## config.mk

```make
export PLATFORM = ihp-sg13g2
export DESIGN_NAME = wbgpio
export DESIGN_NICKNAME = d
export VERILOG_FILES = /design/src/rtl/wbgpio_pkg.sv /design/src/rtl/gpio_sync.sv /design/src/rtl/wbgpio.sv
export SDC_FILE = /design/constraint.sdc
export NUM_CORES = 1
export LEC_CHECK = 0
export BUFFER_PORTS_ARGS = -buffer_cell sg13g2_buf_1
export CORE_MARGIN = 24
export CORE_UTILIZATION = 56
export CTS_CLUSTER_SIZE = 8
export DETAILED_ROUTE_END_ITERATION = 6
export HOLD_SLACK_MARGIN = 0.15
export PLACE_DENSITY = 0.82
export SETUP_SLACK_MARGIN = 0.05
export SYNTH_ARGS = -nofsm -noshare
export SYNTH_HDL_FRONTEND = slang
export SYNTH_SLANG_ARGS = --single-unit
```

## constraint.sdc

```tcl
create_clock -name i_clk -period 8.7 [get_ports i_clk]
set_input_delay 1.74 -clock i_clk [delete_from_list [all_inputs] [get_ports i_clk]]
set_output_delay 1.74 -clock i_clk [all_outputs]
set_load 0.03 [all_outputs]
```

## src/rtl/wbgpio_pkg.sv

```systemverilog
// wbgpio_pkg: shared constants for the Wishbone GPIO block.
//   - Word offsets (adr[4:2]) of the eight registers in the 32-byte window.
//   - Legal ranges for the NUM_PINS and LATENCY parameters.
//   - lane_mask(): expands the four Wishbone byte selects into a 32-bit mask.
package wbgpio_pkg;

    localparam int NUM_PINS_MIN = 1;
    localparam int NUM_PINS_MAX = 32;
    localparam int LATENCY_MIN  = 1;
    localparam int LATENCY_MAX  = 8;

    // Word index inside the window; byte offset is index * 4.
    localparam logic [2:0] REG_OUT     = 3'd0;  // 0x00 rw
    localparam logic [2:0] REG_IN      = 3'd1;  // 0x04 ro, synchronised pins
    localparam logic [2:0] REG_DIR     = 3'd2;  // 0x08 rw, output enables
    localparam logic [2:0] REG_RISE_EN = 3'd3;  // 0x0C rw
    localparam logic [2:0] REG_FALL_EN = 3'd4;  // 0x10 rw
    localparam logic [2:0] REG_STATUS  = 3'd5;  // 0x14 read, write-1-to-clear
    localparam logic [2:0] REG_OUT_SET = 3'd6;  // 0x18 wo, reads 0
    localparam logic [2:0] REG_OUT_CLR = 3'd7;  // 0x1C wo, reads 0

    function automatic logic [31:0] lane_mask(input logic [3:0] sel);
        return {{8{sel[3]}}, {8{sel[2]}}, {8{sel[1]}}, {8{sel[0]}}};
    endfunction

endpackage

```

## src/rtl/gpio_sync.sv

```systemverilog
// gpio_sync: multi-flop synchroniser for asynchronous pin inputs, followed by
// a history flop used for edge detection.
//   i_clk, i_rst   clock, asynchronous active-high reset
//   i_pins         raw asynchronous pin inputs
//   o_synced       synchronised pin value (last synchroniser stage)
//   o_rise/o_fall  one-cycle pulses on a synchronised 0->1 / 1->0 transition
module gpio_sync #(
    parameter int SYNC_STAGES = 2,
    parameter int WIDTH       = 32
) (
    input  logic             i_clk,
    input  logic             i_rst,
    input  logic [WIDTH-1:0] i_pins,
    output logic [WIDTH-1:0] o_synced,
    output logic [WIDTH-1:0] o_rise,
    output logic [WIDTH-1:0] o_fall
);

    logic [WIDTH-1:0] sync_q [SYNC_STAGES];
    logic [WIDTH-1:0] hist_q;

    always_ff @(posedge i_clk or posedge i_rst) begin
        if (i_rst) begin
            for (int i = 0; i < SYNC_STAGES; i++) begin
                sync_q[i] <= '0;
            end
            hist_q <= '0;
        end else begin
            sync_q[0] <= i_pins;
            for (int i = 1; i < SYNC_STAGES; i++) begin
                sync_q[i] <= sync_q[i-1];
            end
            hist_q <= sync_q[SYNC_STAGES-1];
        end
    end

    assign o_synced = sync_q[SYNC_STAGES-1];
    assign o_rise   = o_synced & ~hist_q;
    assign o_fall   = ~o_synced & hist_q;

endmodule

```

## src/rtl/wbgpio.sv

```systemverilog
// wbgpio: Wishbone (pipelined, never stalls) GPIO peripheral.
//   i_clk, i_rst      clock, asynchronous active-high reset
//   i_wb_*/o_wb_*     Wishbone peripheral port: cyc, stb, we, sel, adr, dat
//                     in; dat, ack, stall out
//   o_gpio_out        OUT register
//   o_gpio_oe         DIR register (per-pin output enable)
//   i_gpio_in         asynchronous pin inputs
//   o_irq             registered OR of all STATUS bits
//
// Handshake: a request is accepted in any cycle with cyc & stb & an address
// inside the window; stall is tied low. Each accepted request gets exactly one
// ack LATENCY cycles after its acceptance cycle, in order, carrying read data
// captured at acceptance. Dropping cyc cancels every pending ack; writes that
// were already accepted stay committed.
module wbgpio
    import wbgpio_pkg::*;
#(
    parameter logic [31:0] BASE_ADDR   = 32'h8000_0000,
    parameter int          NUM_PINS    = 32,
    parameter int          LATENCY     = 1,
    parameter int          SYNC_STAGES = 2
) (
    input  logic                i_clk,
    input  logic                i_rst,
    input  logic                i_wb_cyc,
    input  logic                i_wb_stb,
    input  logic                i_wb_we,
    input  logic [3:0]          i_wb_sel,
    input  logic [31:0]         i_wb_adr,
    input  logic [31:0]         i_wb_dat,
    output logic [31:0]         o_wb_dat,
    output logic                o_wb_ack,
    output logic                o_wb_stall,
    output logic [NUM_PINS-1:0] o_gpio_out,
    output logic [NUM_PINS-1:0] o_gpio_oe,
    input  logic [NUM_PINS-1:0] i_gpio_in,
    output logic                o_irq
);

    typedef logic [NUM_PINS-1:0] pins_t;

    pins_t out_q, out_d;
    pins_t dir_q, dir_d;
    pins_t rise_en_q, rise_en_d;
    pins_t fall_en_q, fall_en_d;
    pins_t status_q, status_d;
    logic  irq_q;

    pins_t synced, rise, fall;
    pins_t wmask, wbits, w1c, edge_ev;
    logic  accept, wr;
    logic  [2:0]  reg_sel;
    logic  [31:0] rd_data;
    logic  unused_adr;

    logic [LATENCY-1:0] vld_q;
    logic [31:0]        dat_q [LATENCY];

    gpio_sync #(
        .SYNC_STAGES (SYNC_STAGES),
        .WIDTH       (NUM_PINS)
    ) u_sync (
        .i_clk    (i_clk),
        .i_rst    (i_rst),
        .i_pins   (i_gpio_in),
        .o_synced (synced),
        .o_rise   (rise),
        .o_fall   (fall)
    );

    // Byte address bits are not decoded: the window is word-addressed.
    assign unused_adr = ^i_wb_adr[1:0];

    assign accept  = i_wb_cyc & i_wb_stb & (i_wb_adr[31:5] == BASE_ADDR[31:5]);
    assign wr      = accept & i_wb_we;
    assign reg_sel = i_wb_adr[4:2];
    // Truncating to NUM_PINS makes bits above the pin count ignore writes.
    assign wmask   = pins_t'(lane_mask(i_wb_sel));
    assign wbits   = wmask & pins_t'(i_wb_dat);
    assign edge_ev = (rise & rise_en_q) | (fall & fall_en_q);

    always_comb begin
        out_d     = out_q;
        dir_d     = dir_q;
        rise_en_d = rise_en_q;
        fall_en_d = fall_en_q;
        w1c       = '0;
        rd_data   = '0;

        if (wr) begin
            case (reg_sel)
                REG_OUT:     out_d     = (out_q & ~wmask) | wbits;
                REG_DIR:     dir_d     = (dir_q & ~wmask) | wbits;
                REG_RISE_EN: rise_en_d = (rise_en_q & ~wmask) | wbits;
                REG_FALL_EN: fall_en_d = (fall_en_q & ~wmask) | wbits;
                REG_STATUS:  w1c       = wbits;
                REG_OUT_SET: out_d     = out_q | wbits;
                REG_OUT_CLR: out_d     = out_q & ~wbits;
                default:     ;
            endcase
        end

        // Read data reflects register state before this cycle's write lands.
        if (accept && !i_wb_we) begin
            case (reg_sel)
                REG_OUT:     rd_data = 32'(out_q);
                REG_IN:      rd_data = 32'(synced);
                REG_DIR:     rd_data = 32'(dir_q);
                REG_RISE_EN: rd_data = 32'(rise_en_q);
                REG_FALL_EN: rd_data = 32'(fall_en_q);
                REG_STATUS:  rd_data = 32'(status_q);
                default:     rd_data = '0;
            endcase
        end

        // Clear first, then set: a new edge beats a simultaneous W1C.
        status_d = (status_q & ~w1c) | edge_ev;
    end

    always_ff @(posedge i_clk or posedge i_rst) begin
        if (i_rst) begin
            out_q     <= '0;
            dir_q     <= '0;
            rise_en_q <= '0;
            fall_en_q <= '0;
            status_q  <= '0;
            irq_q     <= 1'b0;
        end else begin
            out_q     <= out_d;
            dir_q     <= dir_d;
            rise_en_q <= rise_en_d;
            fall_en_q <= fall_en_d;
            status_q  <= status_d;
            irq_q     <= |status_q;
        end
    end

    // Ack/data delay line. Stage 0 is loaded at the end of the acceptance
    // cycle, so the last stage presents the ack LATENCY cycles after it.
    always_ff @(posedge i_clk or posedge i_rst) begin
        if (i_rst) begin
            vld_q <= '0;
            for (int i = 0; i < LATENCY; i++) begin
                dat_q[i] <= '0;
            end
        end else begin
            dat_q[0] <= rd_data;
            for (int i = 1; i < LATENCY; i++) begin
                dat_q[i] <= dat_q[i-1];
            end
            if (!i_wb_cyc) begin
                vld_q <= '0;
            end else begin
                vld_q[0] <= accept;
                for (int i = 1; i < LATENCY; i++) begin
                    vld_q[i] <= vld_q[i-1];
                end
            end
        end
    end

    // Gating with cyc suppresses an ack that is due in the cycle cyc drops.
    assign o_wb_ack   = vld_q[LATENCY-1] & i_wb_cyc;
    assign o_wb_dat   = dat_q[LATENCY-1];
    assign o_wb_stall = 1'b0;
    assign o_gpio_out = out_q;
    assign o_gpio_oe  = dir_q;
    assign o_irq      = irq_q;

endmodule
```

==> impl_metrics.csv, run 1 <==
group,metric,value,unit
floorplanning,die-width,248,um
placed_design,port_buffers,200,
placed_design,pre_cts_ws,4.84,ns
critical_path,crit_chain,"buf_1, and2_1, buf_1",
critical_path,critical_path_class,"input pin to primary output",
synthesis,syn_area,22500,sq um
layout,nets,1411,
floorplanning,die_y,248,um
global_route,grt_first_pass_wirelength,72000,um
clock_network,postCtsSetupBuffers,0,
clock_network,cts_tree,"built",
clock_network,cts-htree-levels,3,
sta,fin_setup_tns,0,ns
critical_path,worst-path-max-fanout,3,
critical_path,worst_setup_path_end_kind,"primary output",
synthesis,syn_inst,1062,
synthesis,ys.flop_type,"dfrbpq_1",
sta,rsz0062_at_grt,"no",
clock_network,cts.sinks,290,
layout,fillerInstances,1767,
sta,hold_viol,0,
layout,postLayoutCellArea,25700,sq um
drt,ant_nets,0,
synthesis,synth_cell_types,29,
synthesis,ys_ff_latch,290,
global_route,grtUsageTotal,10.2,%
sta,setup_viol,0,
placed_design,dp_cells,1258,
drt,viasPerCell,6.97,
sta,drv_slew,0,
clock_network,cts_resized,0,
global_route,grt_max_degree,9,
clock_network,cts_buffers,46,
layout,finalNonFillerCells,1308,
critical_path,cp_common_cell,"buf_1",
synthesis,synth_warnings,1,
global_route,use_metal2,26.5,%
drt,num_vias,9121,
layout,area_growth,14.6,%
synthesis,avgSynthCellArea,21.1,sq um
floorplanning,start_util,57.1,%
synthesis,syn-num-nets,1167,
clock_network,clock_tree.buffer_depth,3,
sta,finClkSkew,0.00638,ns
synthesis,yosysSeqAreaShare,63.3,%
sta,finalCritPeriodShare,43.5,%
placed_design,dp_hpwl,36300,um
pwr,finalPower,3.04,mW
layout,layout.cells.most_common,"buf_1",
clock_network,clock_latency,0.31,ns
drt,routed_wl,48500,um
drt,drtIter0Drc,599,
clock_network,root_buffer,"buf_8",
sta,fmax,0.264,GHz
drt,post_drt_wl_per_cell,37.1,um
sta,setup_ws,4.92,ns
layout,drive_gt1_share,4.66,%
global_route,grt-ovfl-total,0,
drt,first_pass_iters,5,
placed_design,dpl_cell_area,23700,sq um
critical_path,crit_required,6.96,ns
sta,relSlewSlack,64.9,%
global_route,metal4_usage,0.351,%
clock_network,holdBufCountCts,0,
job,maxCapViolations,0,
sta,drv_fanout,0,
critical_path,cp.arrival,2.04,ns
outcome,status,"finished, final reports clean",
critical_path,critPathMaxStageDelay,0.15,ns
pwr,powerDensity,118,nW/um^2
floorplanning,ios,204,
global_route,grt_pass1_vias,9159,
placed_design,place.gp.congestion,0.537,
floorplanning,die-area,61600,sq um
layout,final_cell_mix,"302 x buf_1, 290 x dfrbpq_1, 96 x a22oi_1, 96 x mux2_1, 95 x o21ai_1",
global_route,top_usage_layer,"Metal2",
pwr,leakagePower,1030,nW
layout,antenna_cells,0,
floorplanning,taps,0,
drt,drc,0,
hold_path,hp-class,"flip-flop to flip-flop",
floorplanning,num_rows,52,
sta,worst_pin_slew,0.879,ns
sta,finalCriticalPeriod,3.78,ns
global_route,use_metal3,15.1,%
pwr,peakVddDrop,2710,uV
floorplanning,coreArea,39300,sq um
critical_path,cp_slowest_cell,"buf_1",
clock_network,clkTransAtPathRegs,0.02,ns
critical_path,crit_path_start_kind,"input pin",
global_route,antenna_found_initial,0,
## kinds of logic after synthesis
kind of cell / count (synthesis) / share of synthesized area [%]
other: 1 / 0.0323
and+or+nand+nor: 279 / 11.9
DFF: 290 / 63.3
buffers and inverters: 140 / 5.23
AOI/OAI and AO/OA: 256 / 11.8
muxes: 96 / 7.76
## sequential cells by signal, indices dropped and copies added (netlist names), 32 cells and up
name             cells
o_gpio_out          32
u_sync.o_synced     32
o_wb_dat            32
rise_en_q           32
u_sync.sync_q       32
u_sync.hist_q       32
o_gpio_oe           32
fall_en_q           32
status_q            32
## power by group
part	switching [mW]	internal, mW
clock	0.386	0.758
combinational	0.0517	0.0221
sequential	0.00817	1.81
total	0.445	2.59
## worst max-delay path, delay by kind of cell
| family | cells | cell delay, ns |
|---|---|---|
| simple gates | 1 | 0.09 |
| buf+inv | 2 | 0.22 |
## final timing paths
check / start / endpoint / slack (ns) / cells past startpoint
max: i_wb_cyc / o_wb_ack / 4.92 / 3
min: u_sync.sync_q[63] / u_sync.o_synced[31] / 0.19 / 0
max reg2reg: status_q[19] / o_irq / 7.72 / 3
min reg2reg: u_sync.sync_q[63] / u_sync.o_synced[31] / 0.19 / 0
max in group asynchronous: i_rst / status_q[2] / 5.20 / 9
min in group asynchronous: i_rst / u_sync.sync_q[45] / 1.79 / 2
## metrics by stage
step                      util (%)  hold WS (ns)
final                         65.4         0.186
after detailed placement      60.1         0.184
after global placement        60.1         0.184
after CTS                     65.4         0.187
after floorplan                  -         0.184
after global routing          65.4         0.190
## routing by layer
layer / share of wire (%) / wire (um)
Metal2: 54 / 26000
Metal3: 41 / 20100
Metal4: 4.8 / 2330
Metal5: 0.12 / 56
## cell type report
type | instances | area (sq um) | share of cell area (%)
clock buffers | 50 | 2070 | 8.05
inverters | 34 | 185 | 0.719
multi-input cells | 631 | 7070 | 27.5
flip-flops and latches | 290 | 14200 | 55.2
tie cells | 1 | 7.26 | 0.0282
repair buffers | 302 | 2190 | 8.52
## cells in the mapped netlist, types with 26 or more instances
cell type	n	area share [%]
a21o_1	32	1.8
buf_1	53	1.7
nor2_1	29	0.94
mux2_1	96	7.8
nand2_1	39	1.3
nand3_1	71	2.9
nor2b_1	34	1.4
o21ai_1	95	3.8
dfrbpq_1	290	63
buf_2	37	1.5
inv_1	34	0.82
a21oi_1	26	1.1
nand3b_1	32	1.8
a22oi_1	96	4.6
Power figures use the tool's default switching activity.
==> run 2, diff against run 1 <==
==> constraint.sdc (replaced) <==
create_clock -name i_clk -period 3.7 [get_ports i_clk]
set_input_delay 0.74 -clock i_clk [delete_from_list [all_inputs] [get_ports i_clk]]
set_output_delay 0.74 -clock i_clk [all_outputs]
set_load 0.03 [all_outputs]
==> run 2 against run 1 <==
  * First-iteration DRC count down 2.0%
  * Wire length decreased by 1.3%
  * Die area stayed put
  * Cell area rose by 0.17%
  * Largest cell class unchanged
==> impl_metrics.csv, run 2 (synthesis results as in run 1) <==
group,metric,value,unit
sta,relSlewSlack,59.2,%
global_route,grt_max_degree,9,
drt,drtIter0Drc,587,
drt,post_drt_wl_per_cell,36.4,um
drt,first_pass_iters,5,
drt,routed_wl,47800,um
drt,viasPerCell,6.96,
placed_design,place.gp.congestion,0.528,
floorplanning,coreArea,39300,sq um
critical_path,worst-path-max-fanout,8,
global_route,grt_pass1_vias,9192,
sta,whs,0.187,ns
layout,final_cell_mix,"304 x buf_1, 290 x dfrbpq_1, 96 x a22oi_1, 96 x mux2_1, 95 x o21ai_1",
critical_path,timing.critical_path.to,"fall_en_q[26]",
drt,ant_nets,0,
layout,antenna_cells,0,
sta,setup_viol,0,
layout,drive_gt1_share,4.95,%
floorplanning,die-width,248,um
sta,finalCritPeriodShare,69.6,%
critical_path,cp.arrival,2.76,ns
clock_network,clock_tree.buffer_depth,3,
drt,num_vias,9142,
sta,rsz0062_at_grt,"no",
critical_path,r2r-end,"o_irq",
critical_path,r2r-start,"status_q[9]",
global_route,grt-ovfl-total,0,
layout,nets,1416,
clock_network,cts_buffers,46,
critical_path,rr_worst_depth,3,
clock_network,holdBufCountCts,0,
job,maxCapViolations,0,
hold_path,worstHoldStart,"u_sync.sync_q[35]",
sta,worst_pin_slew,1.02,ns
drt,drc,0,
clock_network,cts_resized,0,
critical_path,worst_setup_path_end_kind,"flip-flop",
outcome,status,"finished, final reports clean",
sta,fmax,0.388,GHz
global_route,grt_first_pass_wirelength,70700,um
placed_design,dp_hpwl,36200,um
sta,hold_viol,0,
hold_path,hp-class,"flip-flop to flip-flop",
clock_network,postCtsSetupBuffers,0,
critical_path,crit_required,3.88,ns
layout,area_growth,14.8,%
critical_path,critical_path_class,"input pin to flip-flop",
floorplanning,start_util,57.1,%
sta,finClkSkew,0.00652,ns
floorplanning,die-area,61600,sq um
sta,fin_setup_tns,0,ns
pwr,leakagePower,1030,nW
sta,drv_slew,0,
clock_network,cts_tree,"built",
critical_path,rrSetupSlack,2.70,ns
clock_network,clkTransAtPathRegs,0.03,ns
clock_network,cts.sinks,290,
clock_network,cts-htree-levels,3,
floorplanning,num_rows,52,
global_route,antenna_found_initial,0,
floorplanning,ios,204,
placed_design,port_buffers,200,
sta,drv_fanout,0,
critical_path,crit_path_start_kind,"input pin",
pwr,powerDensity,277,nW/um^2
layout,layout.cells.most_common,"buf_1",
sta,finalCriticalPeriod,2.58,ns
global_route,grtUsageTotal,10.0,%
clock_network,clock_latency,0.31,ns
pwr,peakVddDrop,3890,uV
critical_path,crit_start,"i_wb_adr[4]",
clock_network,root_buffer,"buf_8",
floorplanning,taps,0,
floorplanning,die_y,248,um
## run 2: changes by cell type in the layout (fill, tap and decap cells not counted), sizes merged
cell,change
buf,+5
## run 2: stage by stage
step / cell area [sq um] / power [mW] / setup WS (ns) / cells / utilization (%)
3_5_place_dp: 23700 / 4.48 / 0.845 / 1263 / 60.3
3_3_place_gp: 23700 / 4.48 / 0.922 / 1263 / 60.3
6_report: 25800 / 7.14 / 1.12 / 1313 / 65.5
4_1_cts: 25800 / 7.15 / 1.16 / 1313 / 65.5
2_1_floorplan: 22500 / 4.44 / 0.280 / 1062 / -
5_1_grt: 25800 / 7.28 / 1.04 / 1313 / 65.5
## run 2: layer usage
metal | global-route usage, % | vias to the layer above | routed length (um)
Metal5 | 0 | - | 6
Metal3 | 15.0 | 371 | 20000
Metal4 | 0.547 | 4 | 2450
Metal1 | - | 4522 | -
Metal2 | 25.7 | 4245 | 25400
## run 2: area by class of cell
class                   instances  area (sq um)
clock buffers                  50          2070
fillers                      1774         13600
inverters                      34           187
multi-input cells             631          7070
flip-flops and latches        290         14200
tie cells                       1          7.26
repair buffers                307          2230
## run 2: where the power goes
| group | internal, mW | total, mW | switching [mW] |
|---|---|---|---|
| combinational | 0.0530 | 0.174 | 0.120 |
| clock | 1.78 | 2.69 | 0.904 |
| sequential | 4.26 | 4.28 | 0.0185 |
| total | 6.09 | 7.14 | 1.04 |
## run 2: how the worst min path moves through the flow
stage,cells past startpoint,slack [ns],to
6_report,0,0.19,u_sync.o_synced[3]
5_1_grt,0,0.19,u_sync.o_synced[3]
4_1_cts,0,0.19,u_sync.o_synced[3]
3_5_place_dp,0,0.18,u_sync.o_synced[10]
3_3_place_gp,0,0.18,u_sync.o_synced[13]
2_1_floorplan,0,0.18,u_sync.o_synced[0]
## run 2: critical path, cell delays in order
cell,delay (ns)
buf_1,0.10
buf_1,0.16
inv_1,0.07
nor3_1,0.52
nand4_1,0.89
mux2_1,0.28
==> run 3, diff against run 2 <==
==> constraint.sdc (replaced) <==
create_clock -name i_clk -period 2.5 [get_ports i_clk]
set_input_delay 0.5 -clock i_clk [delete_from_list [all_inputs] [get_ports i_clk]]
set_output_delay 0.5 -clock i_clk [all_outputs]
set_load 0.03 [all_outputs]
==> run 3 against run 2 <==
  * Critical path depth is 2 higher
  * Setup slack lost 0.49 ns
  * Total power is 48% higher
  * Register-to-register slack lost 1.2 ns
  * Global-route usage increased by 0.16 points
  * Sequential share of layout area shrank 0.40 points
  * First-iteration DRC count is 4.8% lower
  * Critical endpoint is now o_gpio_oe[22]
==> impl_metrics.csv, run 3 (synthesis results as in run 1) <==
group,metric,value,unit
outcome,status,"finished, final reports clean",
critical_path,cp_slowest_cell,"and4_1",
critical_path,rrSetupSlack,1.51,ns
placed_design,port_buffers,200,
sta,finalCriticalPeriod,1.87,ns
critical_path,cp.arrival,2.05,ns
sta,finClkSkew,0.00537,ns
sta,relSlewSlack,82.8,%
layout,area_growth,15.6,%
global_route,grt-ovfl-total,0,
critical_path,worst_setup_path_end_kind,"flip-flop",
drt,num_vias,9338,
sta,setup_viol,0,
floorplanning,taps,0,
floorplanning,coreArea,39300,sq um
critical_path,critical_path_class,"input pin to flip-flop",
clock_network,cts_buffers,46,
sta,drv_fanout,0,
job,maxCapViolations,0,
layout,drive_gt1_share,5.32,%
drt,ant_nets,0,
global_route,grt_first_pass_wirelength,72300,um
critical_path,crit_required,2.68,ns
critical_path,worst-path-max-fanout,8,
critical_path,rr_worst_depth,3,
clock_network,postCtsSetupBuffers,0,
clock_network,root_buffer,"buf_8",
clock_network,clkTransAtPathRegs,0.03,ns
sta,rsz0062_at_grt,"no",
global_route,antenna_found_initial,0,
floorplanning,ios,204,
hold_path,hp-class,"flip-flop to flip-flop",
drt,first_pass_iters,5,
layout,final_cell_mix,"320 x buf_1, 290 x dfrbpq_1, 96 x a22oi_1, 96 x mux2_1, 95 x o21ai_1",
clock_network,cts_tree,"built",
floorplanning,start_util,57.1,%
layout,antenna_cells,0,
hold_path,hold_path_end,"u_sync.o_synced[13]",
global_route,grt_max_degree,9,
critical_path,critPathMaxStageDelay,0.33,ns
global_route,grtUsageTotal,10.2,%
layout,multi_input_area,7070,sq um
clock_network,holdBufCountCts,0,
pwr,finalPower,10.6,mW
sta,hold_viol,0,
sta,fmax,0.536,GHz
sta,worst_pin_slew,0.432,ns
floorplanning,die-width,248,um
sta,drv_slew,0,
critical_path,crit_path_start_kind,"input pin",
floorplanning,die_y,248,um
sta,fin_setup_tns,0,ns
clock_network,cts-htree-levels,3,
placed_design,place.gp.congestion,0.533,
layout,layout.cells.most_common,"buf_1",
drt,drtIter0Drc,559,
drt,drc,0,
pwr,peakVddDrop,9050,uV
layout,layout.area.seq,14200,sq um
pwr,leakagePower,1020,nW
hold_path,hold_depth,0,
layout,fillerInstances,1772,
clock_network,clock_tree.buffer_depth,3,
layout,nets,1438,
critical_path,crit_chain,"buf_1, nor4_2, and4_1, and4_1, buf_2, nand2_1, buf_1, mux2_1",
floorplanning,die-area,61600,sq um
global_route,grt_pass1_vias,9336,
hold_path,worstHoldStart,"u_sync.sync_q[45]",
pwr,powerDensity,407,nW/um^2
critical_path,r2r-start,"status_q[24]",
critical_path,critPathTopFamily,"simple AND/OR/NAND/NOR gates",
floorplanning,num_rows,52,
drt,routed_wl,48700,um
drt,post_drt_wl_per_cell,36.4,um
drt,viasPerCell,6.99,
placed_design,dp_hpwl,36700,um
clock_network,clock_latency,0.30,ns
sta,finalCritPeriodShare,74.6,%
clock_network,cts.sinks,290,
clock_network,cts_resized,0,
critical_path,path_buf_inv,3,
critical_path,r2r-end,"o_irq",
run 3: report_power, final:
part / switching (mW) / internal (mW) / total (mW)
registers: 0.0280 / 6.30 / 6.33
logic: 0.183 / 0.0818 / 0.265
clock network: 1.33 / 2.64 / 3.97
total: 1.54 / 9.02 / 10.6
run 3: worst register-to-register path, stage by stage (launching register included):
cell and delay [ns]:
dfrbpq_1 0.21, nor4_1 0.30, nand4_1 0.21, or2_1 0.16
run 3: cell type report:
class                           instances  area share [%]
Clock buffer                           50            7.98
Multi-Input combinational cell        631            27.2
Inverter                               34           0.734
Tie cell                                1          0.0280
Timing Repair Buffer                  329            9.31
Sequential cell                       290            54.7
run 3: worst max-delay path by stage:
stage                           start       endpoint  slack, ns  cells past startpoint
after floorplan                 i_rst   fall_en_q[0]       0.53                      1
after global placement    i_wb_adr[7]  rise_en_q[14]       0.40                      6
after detailed placement  i_wb_adr[7]  o_gpio_oe[22]       0.36                      8
after CTS                 i_wb_adr[7]  o_gpio_oe[22]       0.67                      8
after global routing      i_wb_adr[7]   fall_en_q[5]       0.58                      7
final                     i_wb_adr[7]  o_gpio_oe[22]       0.63                      8
run 3: per-layer routing:
layer | routed length [um] | part of all wire [%] | vias up | GRT usage (%)
Metal1 | - | - | 4560 | -
Metal2 | 25400 | 52 | 4358 | 25.9
Metal3 | 20600 | 42 | 409 | 15.3
Metal4 | 2590 | 5.3 | 11 | 0.659
Metal5 | 46 | 0.095 | - | 0
run 3: metrics by stage:
stage / setup slack [ns] / instance area [sq um] / util (%) / hold slack [ns] / instances
final: 0.634 / 26000 / 66.0 / 0.191 / 1335
after CTS: 0.669 / 26000 / 66.0 / 0.191 / 1335
after global routing: 0.579 / 26000 / 66.0 / 0.193 / 1335
after detailed placement: 0.357 / 23900 / 60.7 / 0.184 / 1285
after floorplan: 0.525 / 22500 / - / 0.184 / 1062
after global placement: 0.396 / 23900 / 60.7 / 0.184 / 1285
